## config.mk

```make
export PLATFORM = ihp-sg13g2
export DESIGN_NAME = alu_exec
export DESIGN_NICKNAME = d
export VERILOG_FILES = /design/src/rtl/alu_pkg.sv /design/src/rtl/alu_exec_mul_shift_add.sv /design/src/rtl/alu_exec.sv
export SDC_FILE = /design/constraint.sdc
export NUM_CORES = 1
export LEC_CHECK = 0
export ABC_CLOCK_PERIOD_IN_PS = 2550
export BUFFER_PORTS_ARGS = -buffer_cell sg13g2_buf_1
export CAP_MARGIN = 15
export CORE_AREA = 20 20 116 189
export DETAILED_ROUTE_END_ITERATION = 8
export DIE_AREA = 0 0 136 209
export PLACE_DENSITY = 0.8
export SLEW_MARGIN = 40
export SYNTH_ARGS = -nofsm -noshare
export SYNTH_HDL_FRONTEND = slang
export SYNTH_SLANG_ARGS = --single-unit
```

## constraint.sdc

```tcl
create_clock -name clk -period 2.55 [get_ports clk]
set_input_delay 0.1275 -clock clk [delete_from_list [all_inputs] [get_ports clk]]
set_output_delay 0.1275 -clock clk [all_outputs]
set_load 0.005 [all_outputs]
```

## src/rtl/alu_pkg.sv

```systemverilog
// Shared definitions for the execute stage: opcodes, controller state codes
// and the execute-stage FSM state type.
package alu_pkg;

  localparam logic [3:0] OP_NOP  = 4'h0;
  localparam logic [3:0] OP_ADD  = 4'h1;
  localparam logic [3:0] OP_SUB  = 4'h2;
  localparam logic [3:0] OP_AND  = 4'h3;
  localparam logic [3:0] OP_OR   = 4'h4;
  localparam logic [3:0] OP_XOR  = 4'h5;
  localparam logic [3:0] OP_NOT  = 4'h6;
  localparam logic [3:0] OP_SHL  = 4'h7;
  localparam logic [3:0] OP_SHR  = 4'h8;
  localparam logic [3:0] OP_MUL  = 4'h9;
  localparam logic [3:0] OP_CMPJ = 4'hA;
  localparam logic [3:0] OP_JMP  = 4'hB;
  localparam logic [3:0] OP_HALT = 4'hF;

  localparam logic [2:0] ST_IF  = 3'b000;
  localparam logic [2:0] ST_ID  = 3'b001;
  localparam logic [2:0] ST_RR  = 3'b010;
  localparam logic [2:0] ST_EX  = 3'b011;
  localparam logic [2:0] ST_RWB = 3'b100;
  localparam logic [2:0] ST_HLT = 3'b101;

  typedef enum logic [1:0] {
    S_IDLE = 2'd0,
    S_MUL  = 2'd1,
    S_HOLD = 2'd2
  } ex_state_t;

endpackage

```

## src/rtl/alu_exec_mul_shift_add.sv

```systemverilog
// Iterative shift-add multiplier, one multiplier bit per clock.
// Handshake: start is accepted only while busy=0; busy stays high until the
// edge on which last=1, and product is the final result during that cycle.
module mul_shift_add #(
  parameter int WIDTH      = 8,
  parameter int MUL_CYCLES = 8
) (
  input  logic                 clk,
  input  logic                 reset,
  input  logic                 start,
  input  logic                 abort,
  input  logic [WIDTH-1:0]     a,
  input  logic [WIDTH-1:0]     b,
  output logic                 busy,
  output logic                 last,
  output logic [2*WIDTH-1:0]   product
);

  localparam int CW = (MUL_CYCLES > 1) ? $clog2(MUL_CYCLES) : 1;

  logic [2*WIDTH-1:0] mcand;
  logic [WIDTH-1:0]   mplier;
  logic [2*WIDTH-1:0] acc;
  logic [2*WIDTH-1:0] addend;
  logic [CW-1:0]      count;

  // product is the accumulator after this cycle's iteration
  always_comb begin
    addend  = mplier[count] ? (mcand << count) : '0;
    product = acc + addend;
    last    = busy && (count == CW'(MUL_CYCLES - 1));
  end

  always_ff @(posedge clk or posedge reset) begin
    if (reset) begin
      mcand  <= '0;
      mplier <= '0;
      acc    <= '0;
      count  <= '0;
      busy   <= 1'b0;
    end else if (abort) begin
      acc   <= '0;
      count <= '0;
      busy  <= 1'b0;
    end else if (start && !busy) begin
      mcand  <= {{WIDTH{1'b0}}, a};
      mplier <= b;
      acc    <= '0;
      count  <= '0;
      busy   <= 1'b1;
    end else if (busy) begin
      acc <= product;
      if (last) begin
        busy <= 1'b0;
      end else begin
        count <= count + 1'b1;
      end
    end
  end

endmodule

```

## src/rtl/alu_exec.sv

```systemverilog
// Execute stage: samples operands in EX, produces registered write-back data,
// flags and jump decision; MUL stalls EX through ex_busy.
module alu_exec
  import alu_pkg::*;
#(
  parameter int WIDTH      = 8,
  parameter int MUL_CYCLES = 8
) (
  input  logic             clk,
  input  logic             reset,
  input  logic [2:0]       current_state,
  input  logic [3:0]       OPCODE,
  input  logic [WIDTH-1:0] op_a,
  input  logic [WIDTH-1:0] op_b,
  output logic [WIDTH-1:0] RF_data_in,
  output logic             flag_z,
  output logic             flag_c,
  output logic             jump_taken,
  output logic             ex_busy,
  output logic             ex_done
);

  ex_state_t          state;
  logic               in_ex;
  logic [WIDTH-1:0]   alu_res;
  logic               alu_c;
  logic               alu_wr;
  logic               mul_start;
  logic               mul_abort;
  logic               mul_busy;
  logic               mul_last;
  logic [2*WIDTH-1:0] mul_product;

  assign in_ex     = (current_state == ST_EX);
  assign mul_start = (state == S_IDLE) && in_ex && (OPCODE == OP_MUL) && !mul_busy;
  assign mul_abort = (state == S_MUL) && !in_ex;

  mul_shift_add #(
    .WIDTH      (WIDTH),
    .MUL_CYCLES (MUL_CYCLES)
  ) u_mul (
    .clk     (clk),
    .reset   (reset),
    .start   (mul_start),
    .abort   (mul_abort),
    .a       (op_a),
    .b       (op_b),
    .busy    (mul_busy),
    .last    (mul_last),
    .product (mul_product)
  );

  // alu_wr=0 marks opcodes that leave RF_data_in and flags untouched
  always_comb begin
    alu_res = '0;
    alu_c   = 1'b0;
    alu_wr  = 1'b1;
    case (OPCODE)
      OP_ADD: {alu_c, alu_res} = {1'b0, op_a} + {1'b0, op_b};
      OP_SUB: begin
        alu_res = op_a - op_b;
        alu_c   = (op_a < op_b);
      end
      OP_AND: alu_res = op_a & op_b;
      OP_OR:  alu_res = op_a | op_b;
      OP_XOR: alu_res = op_a ^ op_b;
      OP_NOT: alu_res = ~op_a;
      OP_SHL: begin
        alu_res = {op_a[WIDTH-2:0], 1'b0};
        alu_c   = op_a[WIDTH-1];
      end
      OP_SHR: begin
        alu_res = {1'b0, op_a[WIDTH-1:1]};
        alu_c   = op_a[0];
      end
      default: alu_wr = 1'b0;
    endcase
  end

  always_ff @(posedge clk or posedge reset) begin
    if (reset) begin
      state      <= S_IDLE;
      RF_data_in <= '0;
      flag_z     <= 1'b0;
      flag_c     <= 1'b0;
      jump_taken <= 1'b0;
      ex_busy    <= 1'b0;
      ex_done    <= 1'b0;
    end else begin
      case (state)
        S_IDLE: begin
          if (in_ex) begin
            if (OPCODE == OP_MUL) begin
              ex_busy <= 1'b1;
              state   <= S_MUL;
            end else begin
              ex_done    <= 1'b1;
              jump_taken <= (OPCODE == OP_JMP) || ((OPCODE == OP_CMPJ) && (op_a == op_b));
              state      <= S_HOLD;
              if (alu_wr) begin
                RF_data_in <= alu_res;
                flag_z     <= (alu_res == '0);
                flag_c     <= alu_c;
              end
            end
          end
        end
        S_MUL: begin
          // leaving EX mid-multiply drops the operation without a result
          if (!in_ex) begin
            ex_busy <= 1'b0;
            state   <= S_IDLE;
          end else if (mul_last) begin
            RF_data_in <= mul_product[WIDTH-1:0];
            flag_c     <= |mul_product[2*WIDTH-1:WIDTH];
            flag_z     <= (mul_product[WIDTH-1:0] == '0);
            ex_busy    <= 1'b0;
            ex_done    <= 1'b1;
            state      <= S_HOLD;
          end
        end
        S_HOLD: begin
          if (!in_ex) begin
            ex_done    <= 1'b0;
            jump_taken <= 1'b0;
            state      <= S_IDLE;
          end
        end
        default: state <= S_IDLE;
      endcase
    end
  end

endmodule

```

-- After elaboration in Yosys (flattened, before gate mapping)
Index checks and enable logic that the tools add are counted.
- order comparisons: 2
- reductions and logical operators: 26
- shift operators: 1
- eq/ne operators: 25
- muxes and demuxes: 55
- bitwise logic cells: 5
- add/sub/neg operators: 4
- operator list (kind ; count):
    16-bit 2-to-1 mux ; 4
    8-bit case mux with 8 select lines ; 1
    8-bit 2-to-1 mux ; 5
    1-bit 2-to-1 mux ; 27
    16-bit adder ; 1
    4-bit by 3-bit equality test with 1-bit output, second input constant ; 4
    4-bit equality test, second input constant ; 4
    8-bit logical NOT ; 2
    8-bit case mux with 2 select lines ; 1
    8-bit OR reduction ; 2
    8-bit by 3-bit left shift with 16-bit output ; 1
    3-bit 2-to-1 mux ; 4
    2-bit != test, second input constant ; 6
    6-bit AND reduction ; 2
    2-bit 2-to-1 mux ; 5
    8-bit by 8-bit adder with 9-bit output ; 1
    8-bit bitwise AND ; 1
    4-bit by 2-bit equality test with 1-bit output, second input constant ; 2
    8-bit equality test ; 1
    8-bit less-than comparator ; 1
    8-bit inverter ; 1
    8-bit OR ; 1
    1-bit case mux with 2 select lines ; 4
    4-bit AND reduction ; 2
    25 further kinds ; 35
- word-level logic and storage cells: 130
- output and inout bits: 13
- flip-flop bits (word level): 51
- input bits: 25

-- Depth between registers and ports, before layout
Gate-level depths: netlist of run 1.
- word-level depth: 8
- depth in mapped cells: 18
- mapped depth without buffers: 14

-- Modules after synthesis
A second synthesis of run 1 with hierarchy kept.
- cells, all modules: 661
- area total of the unflattened synthesis: 8748.3 µm²
- by module, submodules not included (module ; cells each ; instances ; area each (µm²)):
    mul_shift_add ; 306 ; 1 ; 4831.6
    alu_exec ; 355 ; 1 ; 3916.7

-- Worst setup path before layout of run 1
Ideal clock, no wire load.
- kind: register to register
- start point: reg u_mul.count[0]
- end point: reg flag_c
- path buffers: 2
- data arrival time: 2.109 ns
- stages on the path, launching flop included: 17
- period minus slack after synthesis: 2.251 ns
- setup slack: 0.299 ns
- cells stage by stage: dfrbpq_1 buf_16 buf_16 mux4_1 nand3_1 and3_1 a21oi_1 o21ai_1 a221oi_1 o21ai_1 o21ai_1 nand3_1 and2_1 xnor2_1 nand3b_1 a221oi_1 a221oi_1
- longest elaborated chain between the ends: 8
- elaborated cells on any way between the ends: 13
- those cells by class: 1 x add/sub; 2 x eq/ne; 1 x shift; 6 x mux; 3 x reduce/logical
- RTL lines (element ; RTL line ; RTL):
    start, declared ; alu_exec_mul_shift_add.sv:25 ; logic [CW-1:0] count;
    start signal, assigned ; alu_exec_mul_shift_add.sv:56 ; count <= count + 1'b1;
    1-bit binary-select mux with 3-bit select ; alu_exec_mul_shift_add.sv:29 ; addend = mplier[count] ? (mcand << count) : '0;
    1-bit 2-to-1 mux (not written as such) ; alu_exec_mul_shift_add.sv:29 ;
    16-bit 2-to-1 mux ; alu_exec_mul_shift_add.sv:29 ;
    16-bit adder ; alu_exec_mul_shift_add.sv:30 ; product = acc + addend;
    8-bit OR reduction ; alu_exec.sv:115 ; flag_c <= |mul_product[2*WIDTH-1:WIDTH];
    1-bit 2-to-1 mux ; alu_exec.sv:113 ; end else if (mul_last) begin
    1-bit 2-to-1 mux ; alu_exec.sv:110 ; if (!in_ex) begin
    1-bit case mux with 2 select lines ; alu_exec.sv:90 ; case (state)
    end signal, assigned ; alu_exec.sv:103 ; flag_c <= alu_c;
    end signal, assigned ; alu_exec.sv:115 ;
    end, declared ; alu_exec.sv:17 ; output logic flag_c,
Parallel ways exist; a longest one is shown, timed or not. The select of a mux whose other input is x is not followed.
A chain may end at the register's enable or synchronous reset.

-- Worst setup path in the final report of run 1
- start point: reg u_mul.count[0]
- end point: reg u_mul.acc[14]
- longest elaborated chain between the ends: 7
- elaborated cells on any way between the ends: 8
- those cells by class: 1 x add/sub; 1 x shift; 6 x mux
- RTL lines (element ; RTL line ; RTL):
    1-bit binary-select mux with 3-bit select ; alu_exec_mul_shift_add.sv:29 ;
    1-bit 2-to-1 mux (not written as such) ; alu_exec_mul_shift_add.sv:29 ;
    16-bit 2-to-1 mux * ; alu_exec_mul_shift_add.sv:29 ;
    16-bit adder * ; alu_exec_mul_shift_add.sv:30 ;
    16-bit 2-to-1 mux * ; alu_exec_mul_shift_add.sv:51 ; end else if (busy) begin
    16-bit 2-to-1 mux * ; alu_exec_mul_shift_add.sv:45 ; end else if (start && !busy) begin
    16-bit 2-to-1 mux * ; alu_exec_mul_shift_add.sv:41 ; end else if (abort) begin
    end signal, assigned ; alu_exec_mul_shift_add.sv:52 ; acc <= product;
    end, declared ; alu_exec_mul_shift_add.sv:23 ; logic [2*WIDTH-1:0] acc;
Mark *: on every way between the ends. The rest lies on a longest branch, timed or not. The select of a mux whose other input is x is not followed.

==> results of run 1 <==
path summary, 6_finish.rpt:
kind / start / endpoint / slack (ns) / cells after the start
setup / recovery: u_mul.count[0]$_DFFE_PP0P_ / u_mul.acc[14]$_DFFE_PP0P_ / 0.07 / 18
hold / removal: op_a[2] / u_mul.mcand[2]$_DFFE_PP0P_ / 0.22 / 3
setup reg to reg: u_mul.count[0]$_DFFE_PP0P_ / u_mul.acc[14]$_DFFE_PP0P_ / 0.07 / 18
hold reg to reg: u_mul.mplier[6]$_DFFE_PP0P_ / u_mul.mplier[6]$_DFFE_PP0P_ / 0.29 / 2
max in group asynchronous: reset / u_mul.mcand[5]$_DFFE_PP0P_ / 1.76 / 4
min in group asynchronous: reset / RF_data_in[6]$_DFFE_PP0P_ / 0.24 / 2
critical path, delay by kind of cell, from the launching register on:
kind | cells | cell delay [ns]
xor+xnor | 1 | 0.14
simple gates | 4 | 0.53
mux | 1 | 0.23
compound gates | 7 | 0.69
flops | 1 | 0.25
buf+inv | 5 | 0.52
per-layer routing:
layer   part of all wire  vias to the layer above  wire (um)  track usage
Metal1                 -                     2475          -            -
Metal2              0.53                     2345      10300        0.266
Metal3              0.32                      357       6250        0.101
Metal4              0.15                        5       2890       0.0220
Metal5            0.0018                        -         35            0
power groups by stage:
stage          Clock, mW  Sequential [mW]  Combinational, mW
3_5_place_dp           0             1.42              0.867
3_3_place_gp           0             1.41              0.838
4_1_cts            0.477             1.42              0.874
5_1_grt            0.508             1.44               1.03
6_report           0.470             1.42              0.948
2_1_floorplan          0             1.36              0.751
kinds of logic after synthesis:
family | Yosys count | share of synthesized area
AND/OR/NAND/NOR | 264 | 0.268
AO/OA/AOI/OAI | 183 | 0.214
buffers and inverters | 96 | 0.0883
flip-flops | 51 | 0.292
XOR/XNOR | 38 | 0.0645
multiplexers | 27 | 0.0736
registers in the layout, summed over array words and instances (netlist names):
| signal | cells |
|---|---|
| ex_busy | 1 |
| RF_data_in | 8 |
| u_mul.count | 3 |
| ex_done | 1 |
| flag_z | 1 |
| u_mul.acc | 16 |
| u_mul.mcand | 8 |
| jump_taken | 1 |
| flag_c | 1 |
| state | 2 |
| u_mul.mplier | 8 |
| u_mul.busy | 1 |
cell usage after synthesis:
master,count
a221oi_1,16
xor2_1,18
nand3b_1,5
nand3_1,38
nor2b_2,1
nor2b_1,14
inv_2,1
and3_1,6
nand2b_1,9
buf_2,3
a22oi_1,23
or3_1,3
nand2_1,75
mux4_1,7
nor2_1,48
and4_1,2
inv_1,38
nor2_2,2
or2_1,7
nand4_1,8
buf_1,47
nor4_2,1
xnor2_1,20
buf_4,4
buf_16,2
dfrbpq_1,51
or4_1,2
nor4_1,5
buf_8,1
o21ai_1,89
mux2_1,20
and2_1,19
a21oi_1,44
a21o_1,11
nor3_1,19
layout make-up:
class,instances,area [um^2],share of cell area
Multi-Input combinational cell,512,5330,0.583
Sequential cell,51,2500,0.274
Timing Repair Buffer,108,858,0.0938
Inverter,39,214,0.0234
Clock buffer,9,212,0.0232
Clock inverter,5,27.2,0.00298
timing repair:
| action | 4_1_cts | 5_1_grt |
|---|---|---|
| pin swaps | 2 | 19 |
| hold buffers | 0 | 0 |
| setup buffers | 2 | 18 |
| endpoints found under the setup margin | 3 | 5 |
| gates resized for setup | 3 | 16 |
==> flow_metrics.tcl, run 1 <==
set metrics [dict create \
    vdd_ir_drop_max_v 0.00365 \
    final_area_mm2 0.00915 \
    place_congestion 0.555 \
    max_slew_margin 0.831 \
    initial_utilization 0.538 \
    dp_cells 690 \
    num_vias 5182 \
    switchingPower_mw 0.839 \
    drc_errors 0 \
    clock_tree.buffer_depth 2 \
    cp.required_ns 2.60 \
    cts-root-buf "buf_8" \
    report.final.hold_viol_count 0 \
    area_growth_pct 6.96 \
    grt_pass1_vias 4432 \
    status "complete, no violations" \
    ios 38 \
    clock-sinks 51 \
    setup_viol 0 \
    path_clk_slew_ns 0.03 \
    nFillCells 911 \
    fmax_mhz 403 \
    dp_hpwl_um 15800 \
    ys_seq_elements 51 \
    maxCapViolCount 0 \
    start_kind "register" \
    setup_tns_ns 0 \
    switching_share 0.295 \
    vias_per_cell 7.16 \
    end_kind "register" \
    synth_nets 684 \
    critPathSlowestCell "dfrbpq_2" \
    power_frac_comb 0.334 \
    wl_per_cell_um 26.9 \
    cp_max_fo 7 \
    cts_tree "built" \
    fp.coreArea_mm2 0.0159 \
    gr-usage-all-layers 0.0925 \
    critPathArrivalTime_ns 2.53 \
    seq_area_frac_synth 0.292 \
    p_int_mw 2.00 \
    die_h_um 209 \
    syn_area_per_cell_um2 13.0 \
    portBuffers 37 \
    pwr-share-clk 0.166 \
    path_cells "buf_8 > buf_8 > mux4_1 > nand3_1 > buf_2 > a21oi_2 > o21ai_1 > nand3_1 > o21ai_1 > buf_2 > o21ai_1 > nand3_1 > buf_2 > a21oi_2 > or3_2 > xnor2_1 > a21oi_1 > o21ai_1" \
    routed_wl_um 19500 \
    crit_top_cell "o21ai_1" \
    synth.cell_area_mm2 0.00855 \
    timing.final.crit_share 0.974 \
    finalNetCount 746 \
    drive_above_1_share 0.0525 \
    finClkSkew_ns 0.00445 \
    ant_nets 0 \
    dp_slack_ns -0.0780 \
    finalNonFillerCells 724 \
    hold_path_class "input port to register" \
    yosys_warnings 1 \
    synthCells 659 \
    first_pass_iters 5 \
    final_util 0.576 \
    die_area_mm2 0.0284 \
    worst_pin_slew_ns 0.424 \
    yosys-top-cells-area "dfrbpq_1, o21ai_1, nand2_1" \
    overflow 0 \
    nWellTaps 0 \
    grt_first_pass_wirelength_um 29600 \
    final_common_cell "buf_1" \
    setup_ws_ns 0.0661 \
    htreeDepth 3 \
    grt_start_max_net_pins 9 \
    std_cell_rows 44 \
    fin_hold_ws_ns 0.220 \
    drv_fanout 0 \
    cp_slowest_stage_delay_ns 0.25 \
    final_max_slew_viol_count 0 \
    die_x_um 136 \
    worstSkewPairLatency_ns 0.18 \
    final_cell_mix "buf_1, o21ai_1, nand2_1, dfrbpq_1, nor2_1" \
    p_per_area_mw_per_mm2 311 \
    antenna_found_initial 0 \
    drtIter0Drc 415 \
    cts_buffers 9 \
    synth_top_area_share 0.292 \
    finalPower_mw 2.84 \
    yosysTopAreaCell "dfrbpq_1" \
    leakage_nw 457 \
    rsz0062_at_grt "true" \
    placed_area_mm2 0.00866 \
    n_antenna_cell 0 \
    min_period_ns 2.48 \
    seq_power_share 0.501 \
    netlist-cell-type-count 35 \
    worstSetupPathType "register to register" \
]
Note: power is estimated with default switching activity, not from simulation.
==> run 2: changes to the inputs <==
--- a/config.mk
+++ b/config.mk
@@ -8,11 +8,12 @@
 export ABC_CLOCK_PERIOD_IN_PS = 2550
 export BUFFER_PORTS_ARGS = -buffer_cell sg13g2_buf_1
 export CAP_MARGIN = 15
-export CORE_AREA = 20 20 116 189
+export CELL_PAD_IN_SITES_DETAIL_PLACEMENT = 1
+export CELL_PAD_IN_SITES_GLOBAL_PLACEMENT = 1
+export CORE_AREA = 20 20 122 201
 export DETAILED_ROUTE_END_ITERATION = 8
-export DIE_AREA = 0 0 136 209
-export PLACE_DENSITY = 0.8
-export SLEW_MARGIN = 40
+export DIE_AREA = 0 0 142 221
+export PLACE_DENSITY = 0.89
 export SYNTH_ARGS = -nofsm -noshare
 export SYNTH_HDL_FRONTEND = slang
 export SYNTH_SLANG_ARGS = --single-unit
==> flow_metrics.tcl, run 2 (synthesis gave the netlist of run 1 again) <==
set metrics [dict create \
    report.final.hold_viol_count 0 \
    final_max_slew_viol_count 0 \
    portBuffers 37 \
    die_area_mm2 0.0314 \
    dp_hpwl_um 18000 \
    end_kind "register" \
    seq_power_share 0.494 \
    timing.final.crit_share 1.04 \
    ios 38 \
    maxCapViolCount 0 \
    path_clk_slew_ns 0.03 \
    hold_path_class "input port to register" \
    nWellTaps 0 \
    largest_register_ffs 16 \
    drive_above_1_share 0.0451 \
    critPathArrivalTime_ns 2.69 \
    routed_wl_um 23200 \
    cts-root-buf "buf_8" \
    drv_fanout 0 \
    fmax_mhz 376 \
    pwr-share-clk 0.164 \
    finalNetCount 754 \
    cp_max_fo 6 \
    path_delay_family "compound AO/OA/AOI/OAI gates" \
    worstSetupPathType "register to register" \
    die_h_um 221 \
    n_antenna_cell 0 \
    first_pass_iters 5 \
    htreeDepth 3 \
    drtIter0Drc 416 \
    drc_errors 0 \
    area_growth_pct 7.47 \
    worst_pin_slew_ns 0.454 \
    die_x_um 142 \
    fin_hold_ws_ns 0.201 \
    grt_start_max_net_pins 9 \
    switching_share 0.307 \
    cts_buffers 9 \
    grt_pass1_vias 4816 \
    setup_viol 4 \
    cts_tree "built" \
    vias_per_cell 7.35 \
    vdd_ir_drop_max_v 0.00304 \
    leakage_nw 503 \
    antenna_found_initial 0 \
    switchingPower_mw 0.888 \
    rsz0062_at_grt "true" \
    power_frac_comb 0.342 \
    cp_slowest_stage_delay_ns 0.25 \
    status "finished, violations left" \
    crit_top_cell "o21ai_1" \
    clock_tree.buffer_depth 2 \
    p_int_mw 2.00 \
    crit_buf_inv 4 \
    regMostFlops "u_mul.acc" \
    overflow 0 \
    initial_utilization 0.473 \
    max_slew_margin 0.819 \
    gr-usage-all-layers 0.0965 \
    grt_first_pass_wirelength_um 33700 \
    final_util 0.508 \
    final_common_cell "buf_1" \
    failed_checks "setup timing" \
    finClkSkew_ns 0.00359 \
    num_vias 5383 \
    final_cell_mix "buf_1, o21ai_1, nand2_1, dfrbpq_1, nor2_1" \
    p_per_area_mw_per_mm2 315 \
    critPathSlowestCell "mux4_1" \
    ant_nets 0 \
    start_kind "register" \
    hold_buffers 0 \
    fp.coreArea_mm2 0.0181 \
    place_congestion 0.538 \
    std_cell_rows 47 \
    min_period_ns 2.66 \
    worstSkewPairLatency_ns 0.18 \
    clock-sinks 51 \
    cp.required_ns 2.58 \
    setup_tns_ns -0.282 \
    setup_ws_ns -0.110 \
    wl_per_cell_um 31.6 \
    finalPower_mw 2.89 \
    path_cells "buf_8 > mux4_1 > buf_1 > nand3_1 > o21ai_1 > buf_1 > nand2b_1 > o21ai_1 > a221oi_1 > o21ai_1 > o21ai_1 > nand3_1 > buf_4 > and2_2 > xnor2_1 > nand3b_1 > a221oi_1 > a221oi_1" \
]
==> run 2: final timing paths <==
check,startpoint,end,slack (ns),depth (start not counted)
worst max-delay path,u_mul.count[0]$_DFFE_PP0P_,flag_c$_DFFE_PP0P_,-0.11,18
worst min-delay path,op_a[2],u_mul.mcand[2]$_DFFE_PP0P_,0.20,3
worst max register to register,u_mul.count[0]$_DFFE_PP0P_,flag_c$_DFFE_PP0P_,-0.11,18
worst min register to register,u_mul.mplier[4]$_DFFE_PP0P_,u_mul.mplier[4]$_DFFE_PP0P_,0.29,2
max in group asynchronous,reset,u_mul.mcand[3]$_DFFE_PP0P_,1.54,5
min in group asynchronous,reset,RF_data_in[7]$_DFFE_PP0P_,0.27,2
==> run 2: cell type report <==
cell class | instances | area [um^2]
inverter | 39 | 214
timing repair buffer | 116 | 907
clock buffer | 9 | 212
clock inverter | 5 | 27.2
multi-input combinational | 512 | 5320
fill | 1386 | 8890
sequential | 51 | 2510
==> run 2: routing by layer <==
metal / track usage / vias up / wire length [um] / part of all wire
Metal1: - / 2493 / - / -
Metal2: 0.288 / 2532 / 12800 / 0.55
Metal3: 0.105 / 356 / 7380 / 0.32
Metal4: 0.0173 / 2 / 3000 / 0.13
Metal5: 0 / - / 6 / 0.00026
==> run 2: what timing repair did <==
action	in CTS	in global routing
setup buffers	5	24
pin swaps	4	17
setup endpoints to repair	5	5
resized for setup	2	11
==> run 2: through the flow <==
stage	setup WS (ns)	area, um^2	instances
floorplan	0.299	8550	659
global placement	0.0574	8670	689
detailed placement	-0.185	8670	689
CTS	0.0192	8960	708
global route	-0.269	9190	732
finish	-0.110	9190	732
==> run 2: worst min-delay path: cells and delay by family <==
| kind | cells | cell delay, ns |
|---|---|---|
| AOI/OAI and AO/OA | 1 | 0.07 |
| buffers and inverters | 2 | 0.14 |
==> run 2: power groups by stage <==
stage / Clock, mW / Combinational (mW) / Sequential, mW
finish: 0.476 / 0.989 / 1.43
global route: 0.511 / 1.07 / 1.44
CTS: 0.480 / 0.907 / 1.42
detailed placement: 0 / 0.901 / 1.42
global placement: 0 / 0.860 / 1.41
floorplan: 0 / 0.751 / 1.36
